**src/rtl/cache_mem_bridge_if.sv**
```systemverilog
// cache_mem_bridge_if
// Bundles every handshake and data signal between the miss-handling bridge,
// the cache data array and main memory.
// Parameters:
//   ADDR_WIDTH - byte address width on both the cache and memory side
//   MEM_WIDTH  - width of one memory data beat
//   BEAT_W     - width of a beat index within one block
// Modports:
//   master - the bridge: accepts cache requests and drives the memory commands
//   slave  - the environment: the cache front end plus the memory controller
interface cache_mem_bridge_if #(
  parameter int ADDR_WIDTH = 32,
  parameter int MEM_WIDTH  = 64,
  parameter int BEAT_W     = 3
);

  // cache request side
  logic                  req_valid;
  logic                  req_ready;
  logic [ADDR_WIDTH-1:0] req_rd_addr;
  logic                  req_wb;
  logic [ADDR_WIDTH-1:0] req_wb_addr;

  // victim read-out from the cache data array
  logic [BEAT_W-1:0]     wb_beat;
  logic [MEM_WIDTH-1:0]  wb_data;

  // refill beats back to the cache, plus status
  logic                  fill_valid;
  logic [BEAT_W-1:0]     fill_beat;
  logic [MEM_WIDTH-1:0]  fill_data;
  logic                  done;
  logic                  err;

  // memory command channel
  logic                  mem_cmd_valid;
  logic                  mem_cmd_ready;
  logic                  mem_cmd_we;
  logic [ADDR_WIDTH-1:0] mem_cmd_addr;

  // memory write-data channel
  logic                  mem_wdata_valid;
  logic                  mem_wdata_ready;
  logic [MEM_WIDTH-1:0]  mem_wdata;
  logic                  mem_wdata_last;

  // memory read-data channel (no backpressure)
  logic                  mem_rdata_valid;
  logic [MEM_WIDTH-1:0]  mem_rdata;
  logic                  mem_rdata_last;

  modport master (
    input  req_valid, req_rd_addr, req_wb, req_wb_addr, wb_data,
           mem_cmd_ready, mem_wdata_ready,
           mem_rdata_valid, mem_rdata, mem_rdata_last,
    output req_ready, wb_beat, fill_valid, fill_beat, fill_data, done, err,
           mem_cmd_valid, mem_cmd_we, mem_cmd_addr,
           mem_wdata_valid, mem_wdata, mem_wdata_last
  );

  modport slave (
    output req_valid, req_rd_addr, req_wb, req_wb_addr, wb_data,
           mem_cmd_ready, mem_wdata_ready,
           mem_rdata_valid, mem_rdata, mem_rdata_last,
    input  req_ready, wb_beat, fill_valid, fill_beat, fill_data, done, err,
           mem_cmd_valid, mem_cmd_we, mem_cmd_addr,
           mem_wdata_valid, mem_wdata, mem_wdata_last
  );

endinterface

```
**src/rtl/cache_mem_bridge.sv**
```systemverilog
// cache_mem_bridge
// Miss-handling burst engine between the cache data array and main memory.
// One line request is taken at a time. A dirty victim is first written back
// as a burst of beats, then the refill block is read as a burst of beats and
// every beat is handed to the cache with its index. done pulses together
// with the last refill beat.
// Ports:
//   clk   - single clock, all state changes on the rising edge
//   rst_n - asynchronous active-low reset; abandons any burst in flight
//   bus   - cache_mem_bridge_if.master: cache request, victim read-out,
//           refill return, status, and the memory command/write/read channels
module cache_mem_bridge #(
  parameter int ADDR_WIDTH  = 32,
  parameter int MEM_WIDTH   = 64,
  parameter int BLOCK_BYTES = 64
) (
  input logic                clk,
  input logic                rst_n,
  cache_mem_bridge_if.master bus
);

  localparam int NBEATS = (BLOCK_BYTES * 8) / MEM_WIDTH;
  localparam int BEAT_W = $clog2(NBEATS);
  localparam logic [BEAT_W-1:0]     LAST_BEAT   = BEAT_W'(NBEATS - 1);
  localparam logic [ADDR_WIDTH-1:0] OFFSET_MASK = ADDR_WIDTH'(BLOCK_BYTES - 1);

  typedef enum logic [2:0] {
    IDLE    = 3'd0,
    WB_CMD  = 3'd1,
    WB_DATA = 3'd2,
    RD_CMD  = 3'd3,
    RD_DATA = 3'd4,
    DONE    = 3'd5
  } state_t;

  state_t                state;
  state_t                state_nxt;

  logic [BEAT_W-1:0]     beat_cnt;
  logic [ADDR_WIDTH-1:0] rd_addr;
  logic [ADDR_WIDTH-1:0] wb_addr;

  logic                  fill_valid_q;
  logic [BEAT_W-1:0]     fill_beat_q;
  logic [MEM_WIDTH-1:0]  fill_data_q;
  logic                  err_q;

  logic                  at_last_beat;
  logic                  proto_err;

  assign at_last_beat = (beat_cnt == LAST_BEAT);

  assign bus.fill_valid = fill_valid_q;
  assign bus.fill_beat  = fill_beat_q;
  assign bus.fill_data  = fill_data_q;
  assign bus.err        = err_q;

  // State register. Reset drops straight back to IDLE so a burst in flight
  // is simply forgotten; the memory side is expected to be reset with us.
  always_ff @(posedge clk or negedge rst_n) begin
    if (!rst_n) begin
      state <= IDLE;
    end else begin
      state <= state_nxt;
    end
  end

  // Next-state logic and all handshake outputs. Everything here is a pure
  // function of the state, the beat counter and the latched addresses, so
  // command and write-data outputs cannot move while memory stalls.
  // The write burst ends on the counter alone; the read burst likewise ends
  // on the counter, never on mem_rdata_last.
  always_comb begin
    state_nxt           = state;
    bus.req_ready       = 1'b0;
    bus.mem_cmd_valid   = 1'b0;
    bus.mem_cmd_we      = 1'b0;
    bus.mem_cmd_addr    = '0;
    bus.mem_wdata_valid = 1'b0;
    bus.mem_wdata       = '0;
    bus.mem_wdata_last  = 1'b0;
    bus.wb_beat         = '0;
    bus.done            = 1'b0;

    case (state)
      IDLE: begin
        bus.req_ready = 1'b1;
        if (bus.req_valid) begin
          state_nxt = bus.req_wb ? WB_CMD : RD_CMD;
        end
      end

      WB_CMD: begin
        bus.mem_cmd_valid = 1'b1;
        bus.mem_cmd_we    = 1'b1;
        bus.mem_cmd_addr  = wb_addr;
        if (bus.mem_cmd_ready) begin
          state_nxt = WB_DATA;
        end
      end

      WB_DATA: begin
        bus.mem_wdata_valid = 1'b1;
        bus.wb_beat         = beat_cnt;
        bus.mem_wdata       = bus.wb_data;
        bus.mem_wdata_last  = at_last_beat;
        if (bus.mem_wdata_ready && at_last_beat) begin
          state_nxt = RD_CMD;
        end
      end

      RD_CMD: begin
        bus.mem_cmd_valid = 1'b1;
        bus.mem_cmd_we    = 1'b0;
        bus.mem_cmd_addr  = rd_addr;
        if (bus.mem_cmd_ready) begin
          state_nxt = RD_DATA;
        end
      end

      RD_DATA: begin
        if (bus.mem_rdata_valid && at_last_beat) begin
          state_nxt = DONE;
        end
      end

      DONE: begin
        bus.done  = 1'b1;
        state_nxt = IDLE;
      end

      default: begin
        state_nxt = IDLE;
      end
    endcase
  end

  // Read-channel protocol check. Any read beat outside the refill burst is
  // an error, as is a last flag that disagrees with the beat count.
  always_comb begin
    proto_err = 1'b0;
    if (bus.mem_rdata_valid) begin
      if (state != RD_DATA) begin
        proto_err = 1'b1;
      end else if (bus.mem_rdata_last != at_last_beat) begin
        proto_err = 1'b1;
      end
    end
  end

  // Datapath: address latches, the shared beat counter, the registered
  // refill return and the sticky error flag. The counter is cleared each
  // time a command is accepted; its natural wrap after the final beat
  // coincides with leaving the data state, so it never wraps mid-burst.
  always_ff @(posedge clk or negedge rst_n) begin
    if (!rst_n) begin
      beat_cnt     <= '0;
      rd_addr      <= '0;
      wb_addr      <= '0;
      fill_valid_q <= 1'b0;
      fill_beat_q  <= '0;
      fill_data_q  <= '0;
      err_q        <= 1'b0;
    end else begin
      fill_valid_q <= 1'b0;

      case (state)
        IDLE: begin
          if (bus.req_valid) begin
            rd_addr <= bus.req_rd_addr & ~OFFSET_MASK;
            wb_addr <= bus.req_wb_addr & ~OFFSET_MASK;
          end
        end

        WB_CMD, RD_CMD: begin
          if (bus.mem_cmd_ready) begin
            beat_cnt <= '0;
          end
        end

        WB_DATA: begin
          if (bus.mem_wdata_ready) begin
            beat_cnt <= beat_cnt + BEAT_W'(1);
          end
        end

        RD_DATA: begin
          if (bus.mem_rdata_valid) begin
            fill_valid_q <= 1'b1;
            fill_beat_q  <= beat_cnt;
            fill_data_q  <= bus.mem_rdata;
            beat_cnt     <= beat_cnt + BEAT_W'(1);
          end
        end

        default: begin
        end
      endcase

      if (proto_err) begin
        err_q <= 1'b1;
      end
    end
  end

endmodule

```
**src/flat_wrapper.sv**
```systemverilog
// flat-port wrapper written by rule: the top's interface ports become plain ports
module cache_mem_bridge_flat 
#(
  parameter int ADDR_WIDTH  = 32,
  parameter int MEM_WIDTH   = 64,
  parameter int BLOCK_BYTES = 64
)
  (clk, rst_n, bus_req_valid, bus_req_rd_addr, bus_req_wb, bus_req_wb_addr, bus_wb_data, bus_mem_cmd_ready, bus_mem_wdata_ready, bus_mem_rdata_valid, bus_mem_rdata, bus_mem_rdata_last, bus_req_ready, bus_wb_beat, bus_fill_valid, bus_fill_beat, bus_fill_data, bus_done, bus_err, bus_mem_cmd_valid, bus_mem_cmd_we, bus_mem_cmd_addr, bus_mem_wdata_valid, bus_mem_wdata, bus_mem_wdata_last);
  cache_mem_bridge_if #(.ADDR_WIDTH(ADDR_WIDTH), .MEM_WIDTH(MEM_WIDTH)) bus_i ();
  input logic clk;
  input logic rst_n;
  input wire logic [$bits(bus_i.req_valid)-1:0] bus_req_valid;
  input wire logic [$bits(bus_i.req_rd_addr)-1:0] bus_req_rd_addr;
  input wire logic [$bits(bus_i.req_wb)-1:0] bus_req_wb;
  input wire logic [$bits(bus_i.req_wb_addr)-1:0] bus_req_wb_addr;
  input wire logic [$bits(bus_i.wb_data)-1:0] bus_wb_data;
  input wire logic [$bits(bus_i.mem_cmd_ready)-1:0] bus_mem_cmd_ready;
  input wire logic [$bits(bus_i.mem_wdata_ready)-1:0] bus_mem_wdata_ready;
  input wire logic [$bits(bus_i.mem_rdata_valid)-1:0] bus_mem_rdata_valid;
  input wire logic [$bits(bus_i.mem_rdata)-1:0] bus_mem_rdata;
  input wire logic [$bits(bus_i.mem_rdata_last)-1:0] bus_mem_rdata_last;
  output wire logic [$bits(bus_i.req_ready)-1:0] bus_req_ready;
  output wire logic [$bits(bus_i.wb_beat)-1:0] bus_wb_beat;
  output wire logic [$bits(bus_i.fill_valid)-1:0] bus_fill_valid;
  output wire logic [$bits(bus_i.fill_beat)-1:0] bus_fill_beat;
  output wire logic [$bits(bus_i.fill_data)-1:0] bus_fill_data;
  output wire logic [$bits(bus_i.done)-1:0] bus_done;
  output wire logic [$bits(bus_i.err)-1:0] bus_err;
  output wire logic [$bits(bus_i.mem_cmd_valid)-1:0] bus_mem_cmd_valid;
  output wire logic [$bits(bus_i.mem_cmd_we)-1:0] bus_mem_cmd_we;
  output wire logic [$bits(bus_i.mem_cmd_addr)-1:0] bus_mem_cmd_addr;
  output wire logic [$bits(bus_i.mem_wdata_valid)-1:0] bus_mem_wdata_valid;
  output wire logic [$bits(bus_i.mem_wdata)-1:0] bus_mem_wdata;
  output wire logic [$bits(bus_i.mem_wdata_last)-1:0] bus_mem_wdata_last;
  assign bus_i.req_valid = bus_req_valid;
  assign bus_i.req_rd_addr = bus_req_rd_addr;
  assign bus_i.req_wb = bus_req_wb;
  assign bus_i.req_wb_addr = bus_req_wb_addr;
  assign bus_i.wb_data = bus_wb_data;
  assign bus_i.mem_cmd_ready = bus_mem_cmd_ready;
  assign bus_i.mem_wdata_ready = bus_mem_wdata_ready;
  assign bus_i.mem_rdata_valid = bus_mem_rdata_valid;
  assign bus_i.mem_rdata = bus_mem_rdata;
  assign bus_i.mem_rdata_last = bus_mem_rdata_last;
  assign bus_req_ready = bus_i.req_ready;
  assign bus_wb_beat = bus_i.wb_beat;
  assign bus_fill_valid = bus_i.fill_valid;
  assign bus_fill_beat = bus_i.fill_beat;
  assign bus_fill_data = bus_i.fill_data;
  assign bus_done = bus_i.done;
  assign bus_err = bus_i.err;
  assign bus_mem_cmd_valid = bus_i.mem_cmd_valid;
  assign bus_mem_cmd_we = bus_i.mem_cmd_we;
  assign bus_mem_cmd_addr = bus_i.mem_cmd_addr;
  assign bus_mem_wdata_valid = bus_i.mem_wdata_valid;
  assign bus_mem_wdata = bus_i.mem_wdata;
  assign bus_mem_wdata_last = bus_i.mem_wdata_last;
  cache_mem_bridge #(.ADDR_WIDTH(ADDR_WIDTH), .MEM_WIDTH(MEM_WIDTH), .BLOCK_BYTES(BLOCK_BYTES)) u_core (.clk(clk), .rst_n(rst_n), .bus(bus_i));
endmodule
```
**config.mk**
```make
export PLATFORM = ihp-sg13g2
export DESIGN_NAME = cache_mem_bridge_flat
export DESIGN_NICKNAME = d
export VERILOG_FILES = /design/src/rtl/cache_mem_bridge_if.sv /design/src/rtl/cache_mem_bridge.sv /design/src/flat_wrapper.sv
export SDC_FILE = /design/constraint.sdc
export NUM_CORES = 1
export LEC_CHECK = 0
export BUFFER_PORTS_ARGS = -buffer_cell sg13g2_buf_2
export CORE_ASPECT_RATIO = 0.9
export CORE_MARGIN = 22
export CORE_UTILIZATION = 42
export CTS_CLUSTER_DIAMETER = 80
export CTS_CLUSTER_SIZE = 4
export DETAILED_ROUTE_END_ITERATION = 8
export PLACE_DENSITY = 0.89
export SETUP_SLACK_MARGIN = 0.15
export SYNTH_ARGS = -nofsm -noshare
export SYNTH_HDL_FRONTEND = slang
export SYNTH_SLANG_ARGS = --single-unit
```
**constraint.sdc**
```tcl
create_clock -name clk -period 1 [get_ports clk]
set_input_delay 0.1 -clock clk [delete_from_list [all_inputs] [get_ports clk]]
set_output_delay 0.1 -clock clk [all_outputs]
set_load 0.02 [all_outputs]
```
==> flow_metrics.tcl <==
set metrics [dict create \
    yosysMostFrequentCell "dfrbpq_1" \
    first_iter_violations 783 \
    fin_skew_ns 0.0137 \
    synth-seq-cells 127 \
    port_buffers 355 \
    rrSetupSlack_ns -0.18 \
    p_leak_nw 614 \
    overflow 0 \
    crit_arrival_ns 1.21 \
    antenna_found_initial 0 \
    row_count 40 \
    synth.mux.area_fraction_pct 19.5 \
    ir_drop_mv 12.5 \
    path_class "flip-flop to output port" \
    fin_crit_ns 1.31 \
    dr.pass1.iters 5 \
    reg2regPathDepth 8 \
    drive_gt1_share_pct 52.6 \
    yosysTopAreaCell "dfrbpq_1" \
    cts_max_path_buffers 3 \
    synth-simple-area-share_pct 13.2 \
    grt_usage_pct 14.7 \
    clkLatencyLatePin_ns 0.37 \
    hp-class "primary input to flip-flop" \
    post_layout_nonfiller_instances 1132 \
    ios 374 \
    taps 0 \
    r2r_start "u_core.state[1]" \
    ys_top_cells_by_area "dfrbpq_1 (56%), mux2_1 (19%), and2_1 (5.8%)" \
    synth_xor_area_share_pct 0.393 \
    hold_violations 0 \
    num-fill-cells 657 \
    drv_cap 0 \
    fp.dieH_um 198 \
    yosysWarningCount 1 \
    drtAntennaViolNets 0 \
    syn-cell-area_sq_um 11100 \
    hp-start "bus_mem_rdata_last" \
    synth_compound_area_share_pct 3.52 \
    start_util_pct 42.9 \
    wl_metal3_um 18500 \
    drv_slew 0 \
    grt_max_degree 17 \
    die_w_um 215 \
    dp_hpwl_um 27900 \
    ys_types 30 \
    synth_comb_area_leader "multiplexers" \
    max_freq_ghz 0.763 \
    wirelength_um 52200 \
    vias 7277 \
    placed_cells 920 \
    antenna_cells 0 \
    power.total_mw 33.6 \
    ys.flop_type "dfrbpq_1" \
    route.metal4.wl_um 5250 \
    finalSetupViolations 224 \
    synth.yosys.seq_area_share_pct 56.1 \
    r2r_end "u_core.bus.fill_data[22]" \
    violations "max-fanout violations, negative setup slack" \
    die_area_sq_um 42600 \
    critPathMaxFanout 7 \
    grt_pass1_wl_um 65700 \
    core-area_sq_um 25800 \
    area_growth_pct 95.9 \
    gp_congestion 0.640 \
    cp-start-kind "flip-flop" \
    clk_pin_slew_ns 0.03 \
    hold_end "u_core.bus.err" \
    cp-end-kind "output port" \
    dp_worst_setup_slack_ns -0.0298 \
    finalNetCount 1333 \
    cts.sinks 127 \
    power.density_nw_per_um2 1550 \
    vias_per_cell 6.43 \
    cts_tree "done" \
    fin_crit_sh_pct 131 \
    cts_buffers 49 \
    synth_area_per_cell_sq_um 21.9 \
    wl_metal2_um 28400 \
    holdPathStages 4 \
    status "complete, but fails checks" \
    htree_levels 5 \
    drt_drc_violations_left 0 \
    rsz0062_at_grt "true" \
    post_drt_wl_per_cell_um 46.1 \
    drv_fanout 1 \
    fin_ws_ns -0.311 \
    slew_headroom_pct 91.5 \
    tightest_slew_ns 0.214 \
    grt_pass1_vias 6953 \
    synthCells 506 \
    synth_common_cells "dfrbpq_1 (127), mux2_1 (119), and2_1 (71)" \
    synth_top_area_share_pct 56.1 \
    cts_root_buffer "buf_8" \
    critPathRequiredTime_ns 0.90 \
]
[layout by cell type, fill, tap and decap left out, types with 6 or more instances in the layout]
master / count
a21oi_2: 27
o21ai_1: 7
tielo: 6
buf_2: 275
dlygate4sd3_1: 121
and2_1: 29
dfrbpq_2: 12
buf_16: 46
dfrbpq_1: 115
buf_1: 42
inv_1: 6
buf_4: 7
buf_8: 174
and2_2: 42
nand2_1: 31
nand2b_1: 32
mux2_1: 119
[cells by family after synthesis]
| logic type | Yosys count |
|---|---|
| xor+xnor | 3 |
| buf+inv | 51 |
| other cells | 1 |
| mux | 119 |
| compound gates | 41 |
| simple gates | 164 |
| flops | 127 |
[registers in the layout (all words and copies together) (netlist names)]
signal	flops
u_core.bus.fill_beat	3
u_core.bus.fill_valid	1
u_core.state	3
u_core.wb_addr	26
u_core.bus.fill_data	64
u_core.rd_addr	26
u_core.bus.err	1
u_core.beat_cnt	3
[final cells by class]
type	count	area [sq um]	share of cell area (%)
clock buffer	49	1500	6.93
sequential	127	6240	28.8
clock inverter	1	5.44	0.0251
tie	6	43.5	0.201
multi-input combinational	327	4320	19.9
timing repair buffer	616	9560	44.0
inverter	6	38.1	0.175
[layer usage]
layer	global-route usage (%)	up-vias	part of all wire, %
Metal1	-	3059	-
Metal3	18.7	569	35
Metal4	2.88	12	10
Metal5	0	-	0.15
Metal2	39.8	3637	54
[per-stage QoR]
stage                     hold slack [ns]  cell area, sq um  setup TNS (ns)  utilization [%]
final                              0.0969             21700          -45.45             84.0
after global routing               0.0938             21700          -54.38             84.0
after CTS                          0.0282             21000          -33.42             81.1
after detailed placement            0.283             14900          -0.100             57.8
after global placement              0.279             14900               0             57.8
after floorplan                     0.182             11500          -0.816                -
[worst max-delay path, cell delays in order (launching register included)]
cell	delay, ns
dfrbpq_2	0.20
nor2_2	0.08
and2_2	0.16
buf_8	0.11
buf_8	0.08
and2_2	0.12
buf_8	0.09
[what timing repair did]
item | CTS | global route
pin swaps | 68 | 18
endpoints found under the hold margin | 125 | 0
setup endpoints to repair | 225 | 234
hold buffers | 121 | 0
setup buffers | 30 | 11
resized for setup | 218 | 86
[worst max-delay path by stage]
stage	depth (start not counted)	startpoint	slack, ns	endpoint
floorplan	7	u_core.state[1]	-0.02	u_core.wb_addr[10]
finish	6	u_core.state[2]	-0.31	bus_mem_wdata[38]
detailed placement	6	u_core.state[1]	-0.03	u_core.beat_cnt[1]
global placement	5	u_core.state[0]	0.01	u_core.bus.fill_data[53]
global route	6	u_core.state[2]	-0.38	bus_mem_wdata[32]
CTS	6	u_core.state[2]	-0.25	bus_mem_cmd_addr[13]
[where the power goes]
group | internal, mW | switching [mW]
registers | 10.3 | 1.17
logic | 8.84 | 6.51
clock network | 4.74 | 2.12
Note: power is estimated with default switching activity, not from simulation.
